<file path="src/rtl/br_pred_btb_lru.sv">
// Fully-associative BTB with 2-bit direction counters and true-LRU replacement.
// Optional same-cycle update-to-lookup bypass: define BR_PRED_BTB_BYPASS_EN.
module br_pred_btb_lru #(
  parameter  int ENTRIES = 8,
  localparam int AW      = $clog2(ENTRIES)
) (
  input  logic        clk,
  input  logic        rst,
  input  logic        flush,
  input  logic        lk_valid,
  input  logic [31:0] lk_pc,
  output logic        lk_hit,
  output logic        lk_taken,
  output logic [31:0] lk_target,
  input  logic        upd_valid,
  input  logic [31:0] upd_pc,
  input  logic        upd_taken,
  input  logic [31:0] upd_target
);

  logic          valid [ENTRIES];
  logic [31:0]   tag   [ENTRIES];
  logic [31:0]   tgt   [ENTRIES];
  logic [1:0]    ctr   [ENTRIES];
  logic [AW-1:0] age   [ENTRIES];

  logic          lk_found;
  logic [AW-1:0] lk_idx;
  logic          upd_found;
  logic [AW-1:0] upd_idx;
  logic          inv_found;
  logic [AW-1:0] inv_idx;
  logic [AW-1:0] lru_idx;
  logic [AW-1:0] wr_idx;
  logic          wr_en;
  logic [1:0]    new_ctr;
  logic [31:0]   new_tgt;
  logic [31:0]   seq_pc;

  assign seq_pc = lk_pc + 32'd4;

  // Descending scans so the lowest matching index is the one kept.
  always_comb begin
    lk_found  = 1'b0;
    lk_idx    = '0;
    upd_found = 1'b0;
    upd_idx   = '0;
    inv_found = 1'b0;
    inv_idx   = '0;
    lru_idx   = '0;
    for (int i = ENTRIES - 1; i >= 0; i--) begin
      if (valid[i] && tag[i] == lk_pc) begin
        lk_found = 1'b1;
        lk_idx   = AW'(i);
      end
      if (valid[i] && tag[i] == upd_pc) begin
        upd_found = 1'b1;
        upd_idx   = AW'(i);
      end
      if (!valid[i]) begin
        inv_found = 1'b1;
        inv_idx   = AW'(i);
      end
      if (age[i] == AW'(ENTRIES - 1))
        lru_idx = AW'(i);
    end
  end

  always_comb begin
    wr_en   = upd_valid && (upd_found || upd_taken);
    wr_idx  = upd_found ? upd_idx : (inv_found ? inv_idx : lru_idx);
    new_ctr = 2'b10;
    new_tgt = upd_target;
    if (upd_found) begin
      new_ctr = ctr[upd_idx];
      if (upd_taken && ctr[upd_idx] != 2'b11)
        new_ctr = ctr[upd_idx] + 2'd1;
      else if (!upd_taken && ctr[upd_idx] != 2'b00)
        new_ctr = ctr[upd_idx] - 2'd1;
      if (!upd_taken)
        new_tgt = tgt[upd_idx];
    end
  end

  always_comb begin
    lk_hit    = 1'b0;
    lk_taken  = 1'b0;
    lk_target = seq_pc;
    if (lk_valid && !rst) begin
`ifdef BR_PRED_BTB_BYPASS_EN
      if (wr_en && !flush && upd_pc == lk_pc) begin
        lk_hit   = 1'b1;
        lk_taken = new_ctr[1];
        if (new_ctr[1])
          lk_target = new_tgt;
      end else
`endif
      if (lk_found) begin
        lk_hit   = 1'b1;
        lk_taken = ctr[lk_idx][1];
        if (ctr[lk_idx][1])
          lk_target = tgt[lk_idx];
      end
    end
  end

  always_ff @(posedge clk) begin
    if (rst) begin
      for (int i = 0; i < ENTRIES; i++) begin
        valid[i] <= 1'b0;
        tag[i]   <= '0;
        tgt[i]   <= '0;
        ctr[i]   <= 2'b01;
        age[i]   <= AW'(i);
      end
    end else if (flush) begin
      for (int i = 0; i < ENTRIES; i++) begin
        valid[i] <= 1'b0;
        age[i]   <= AW'(i);
      end
    end else if (wr_en) begin
      for (int i = 0; i < ENTRIES; i++) begin
        if (AW'(i) == wr_idx)
          age[i] <= '0;
        else if (age[i] < age[wr_idx])
          age[i] <= age[i] + AW'(1);
      end
      valid[wr_idx] <= 1'b1;
      tag[wr_idx]   <= upd_pc;
      tgt[wr_idx]   <= new_tgt;
      ctr[wr_idx]   <= new_ctr;
    end
  end

endmodule
</file>
<file path="config.mk">
export PLATFORM = ihp-sg13g2
export DESIGN_NAME = br_pred_btb_lru
export DESIGN_NICKNAME = d
export VERILOG_FILES = /design/src/rtl/br_pred_btb_lru.sv
export SDC_FILE = /design/constraint.sdc
export NUM_CORES = 2
export LEC_CHECK = 0
export ABC_CLOCK_PERIOD_IN_PS = 3950
export BUFFER_PORTS_ARGS = -buffer_cell sg13g2_buf_1
export CAP_MARGIN = 5
export CORE_MARGIN = 18
export CORE_UTILIZATION = 40
export CTS_CLUSTER_DIAMETER = 80
export DETAILED_ROUTE_END_ITERATION = 8
export PLACE_DENSITY_LB_ADDON = 0.3
export SLEW_MARGIN = 15
export SYNTH_ARGS = -nofsm -noshare
export SYNTH_HDL_FRONTEND = slang
export SYNTH_SLANG_ARGS = --single-unit
</file>
<file path="constraint.sdc">
create_clock -name clk -period 3.95 [get_ports clk]
set_input_delay 0.395 -clock clk [delete_from_list [all_inputs] [get_ports clk]]
set_output_delay 0.395 -clock clk [all_outputs]
set_load 0.005 [all_outputs]
</file>
==> run_results.csv <==
group,metric,value,unit
status,status,"finished with violations",
status,violations,"max-fanout violations",
sta,drv_fanout,1,
die,taps,0,
critical_path,crit-reg2reg-launch,"tag[7][2]",
drt,wire_per_inst,35.62,um
critical_path,crit_type,"input pin to primary output",
logic_synthesis,postSynthAreaPerCell,15.95,um^2
sta,relSlewSlack,77.30,%
critical_path,crit_start,"lk_pc[13]",
logic_synthesis,yosys_warnings,1,
sta,fin_worst_skew,0.03829,ns
clock_network,path_clk_slew,0.02,ns
sta,maxSlewViolCount,0,
clock_network,cts_root_buf,"buf_16",
critical_path,worstSetupStartpointType,"input pin",
placed_design,hpwl,150100,um
power,peakVddDrop,0.008153,V
drt,routed_wl,189400,um
logic_synthesis,postSynthCellCount,4397,
die,fp.dieH,454.7,um
die,core,0.1738,mm^2
global_routing,grt_max_degree,17,
finish,n_antenna_cell,0,
logic_synthesis,synth.distinct_cells,43,
sta,worst_pin_slew,0.5693,ns
global_routing,overflow,0,
sta,fin_crit_sh,96.16,%
logic_synthesis,seq_area_frac_synth,39.11,%
power,p_total,14.30,mW
global_routing,grt_pass1_vias,33180,
clock_network,cts_tree,"done",
logic_synthesis,synth_top_flop_cell,"dfrbpq_1",
finish,fin_nets,5396,
sta,timing.fmax,0.2633,GHz
critical_path,crit_end,"lk_target[3]",
drt,drc,0,
finish,drive_above_1_share,6.356,%
critical_path,crit_path_end_kind,"primary output",
critical_path,cp_max_fo,8,
power,p_per_area,178.7,mW/mm^2
hold_path,min_path_type,"input pin to register",
flow_run,maxCapViolCount,0,
die,rows,110,
clock_network,cts_buffers,95,
placed_design,io_buffer_count,135,
clock_network,cts_htree_levels,4,
sta,finalSetupTns,0,ns
sta,hold_viol,0,
die,fp.dieW,454.7,um
critical_path,rr_endpoint,"tag[5][0]",
die,ios,136,
die,dieArea,0.2068,mm^2
clock_network,clock_latency,0.37,ns
drt,ant_nets,0,
clock_network,cts_setup_buffers,0,
sta,rsz0062_at_grt,"no",
clock_network,max-clock-path-buffers,3,
drt,first_pass_iters,5,
global_routing,grt_pass1_wl,270000,um
drt,vias,33790,
placed_design,place_congestion,0.5415,
global_routing,grt.total_usage,11.54,%
clock_network,clock_sinks,560,
critical_path,crit_arrival,3.40,ns
global_routing,antenna_found_initial,1,
power,leakagePower,6262,nW
die,initial_utilization,40.35,%
sta,setup_violations,0,
critical_path,required,3.56,ns
logic_synthesis,ys_ff_latch,560,
drt,viasPerCell,6.353,
critical_path,r2r_setup_slack,0.80,ns
sta,fin_crit,3.798,ns
logic_synthesis,syn-cell-area,0.07014,mm^2
drt,drt-initial-drc-count,2587,
critical_path,worstRegToRegCells,16,
finish,area_delta_synth_final,14.08,%
==> routing by layer <==
layer	up-vias	global-route usage [%]	wire (um)
Metal1	16580	-	-
Metal2	15860	26.49	89130
Metal3	1308	19.58	88340
Metal4	44	0.7344	11430
Metal5	-	0.02597	520
==> where the power goes <==
part / internal [mW] / total, mW / switching [mW]
sequential: 7.69 / 7.71 / 0.0200
clock: 3.75 / 5.71 / 1.95
combinational: 0.335 / 0.881 / 0.545
==> kinds of logic (layout without fill, tap and decap cells) <==
family / count (synthesis) / count (layout) / synth area share, %
compound gates: 694 / 694 / 9.286
mux: 350 / 350 / 11.22
simple gates: 1709 / 1709 / 21.55
flops: 560 / 560 / 39.11
other cells: 1 / 560 / 0.01035
xor+xnor: 514 / 514 / 10.64
buf+inv: 569 / 931 / 8.185
==> Yosys cell counts, drive strengths merged (22+ instances only) <==
cell type	count	area, um^2
xor2	229	3324
nand4	135	1470
nor2	59	435.5
dfrbpq	560	27430
xnor2	285	4137
buf	510	5412
mux4	76	2896
nand3	62	562.5
nor4	96	1132
inv	59	328.4
nor3	63	586.1
and2	46	419.1
mux2	274	4973
o21ai	570	5171
a21oi	71	649.6
a21o	26	330.2
nand2b	574	5218
nand2	593	4311
nor2b	22	199.6
==> stage by stage <==
step           area [um^2]  hold WS (ns)  utilization (%)  setup WS (ns)  std cells
3_5_place_dp         75260        0.3048            43.29         0.1070       5197
5_1_grt              80020        0.2303            46.03        0.01381       5318
6_report             80020        0.2903            46.03         0.1516       5318
2_1_floorplan        74200        0.2868                -         0.8632       4956
3_3_place_gp         75250        0.3011            43.29         0.1315       5196
4_1_cts              79990        0.2144            46.02        0.08416       5318
==> state kept, by name, indices dropped and copies added (netlist names) <==
signal / flops
tgt: 256
age: 24
ctr: 16
valid: 8
tag: 256
==> layout by cell type (no fill, tap or decap), drive strengths merged, types with 10 or more instances in the layout <==
cell type  Yosys  final
mux2         274    274
and2          46     46
buf          510    857
nand3         62     62
nor2b         22     22
a221oi        19     19
or4           10     10
and3          12     12
nor4          96     96
a21o          26     26
nor3          63     63
dfrbpq       560    560
inv           59     74
nor2          59     59
nand2b       574    574
tiehi          1    560
nand2        593    593
o21ai        570    570
xor2         229    229
mux4          76     76
and4          19     19
xnor2        285    285
a21oi         71     71
nand4        135    135
==> cell type report <==
class / count / area [um^2]
fill: 10420 / 93820
multi-input combinational: 3267 / 36960
sequential: 560 / 27430
timing repair buffer: 751 / 6497
clock buffer: 106 / 4612
tie: 560 / 4064
inverter: 59 / 328.4
clock inverter: 15 / 121.6
==> worst max-delay path, stage by stage <==
cell and delay (ns):
buf_1 0.33, buf_4 0.25, nand2b_1 0.09, nand4_1 0.09, nor4_1 0.24, nand4_1 0.25, nand2_1 0.08, nand3_1 0.15
nand2_1 0.07, nand3_1 0.23, mux4_1 0.28, and2_1 0.09, mux2_1 0.09, nand2b_1 0.17, buf_8 0.16, buf_2 0.16
mux2_1 0.17, buf_1 0.10
==> what timing repair did <==
item / 4_1_cts / 5_1_grt
gates resized for setup: 0 / 13
setup endpoints to repair: 0 / 27
endpoints found under the hold margin: 0 / 0
hold buffers: 0 / 0
==> worst min-delay path by stage <==
stage	startpoint	to	slack (ns)	depth (start not counted)
2_1_floorplan	tgt[2][17]	tgt[2][17]	0.29	2
3_3_place_gp	tgt[2][19]	tgt[2][19]	0.30	2
3_5_place_dp	tgt[6][4]	tgt[6][4]	0.30	2
4_1_cts	upd_pc[27]	tag[4][27]	0.21	3
5_1_grt	upd_pc[5]	tag[7][5]	0.23	3
6_report	upd_pc[27]	tag[4][27]	0.29	3
No activity file was read; power rests on OpenSTA's default activity.
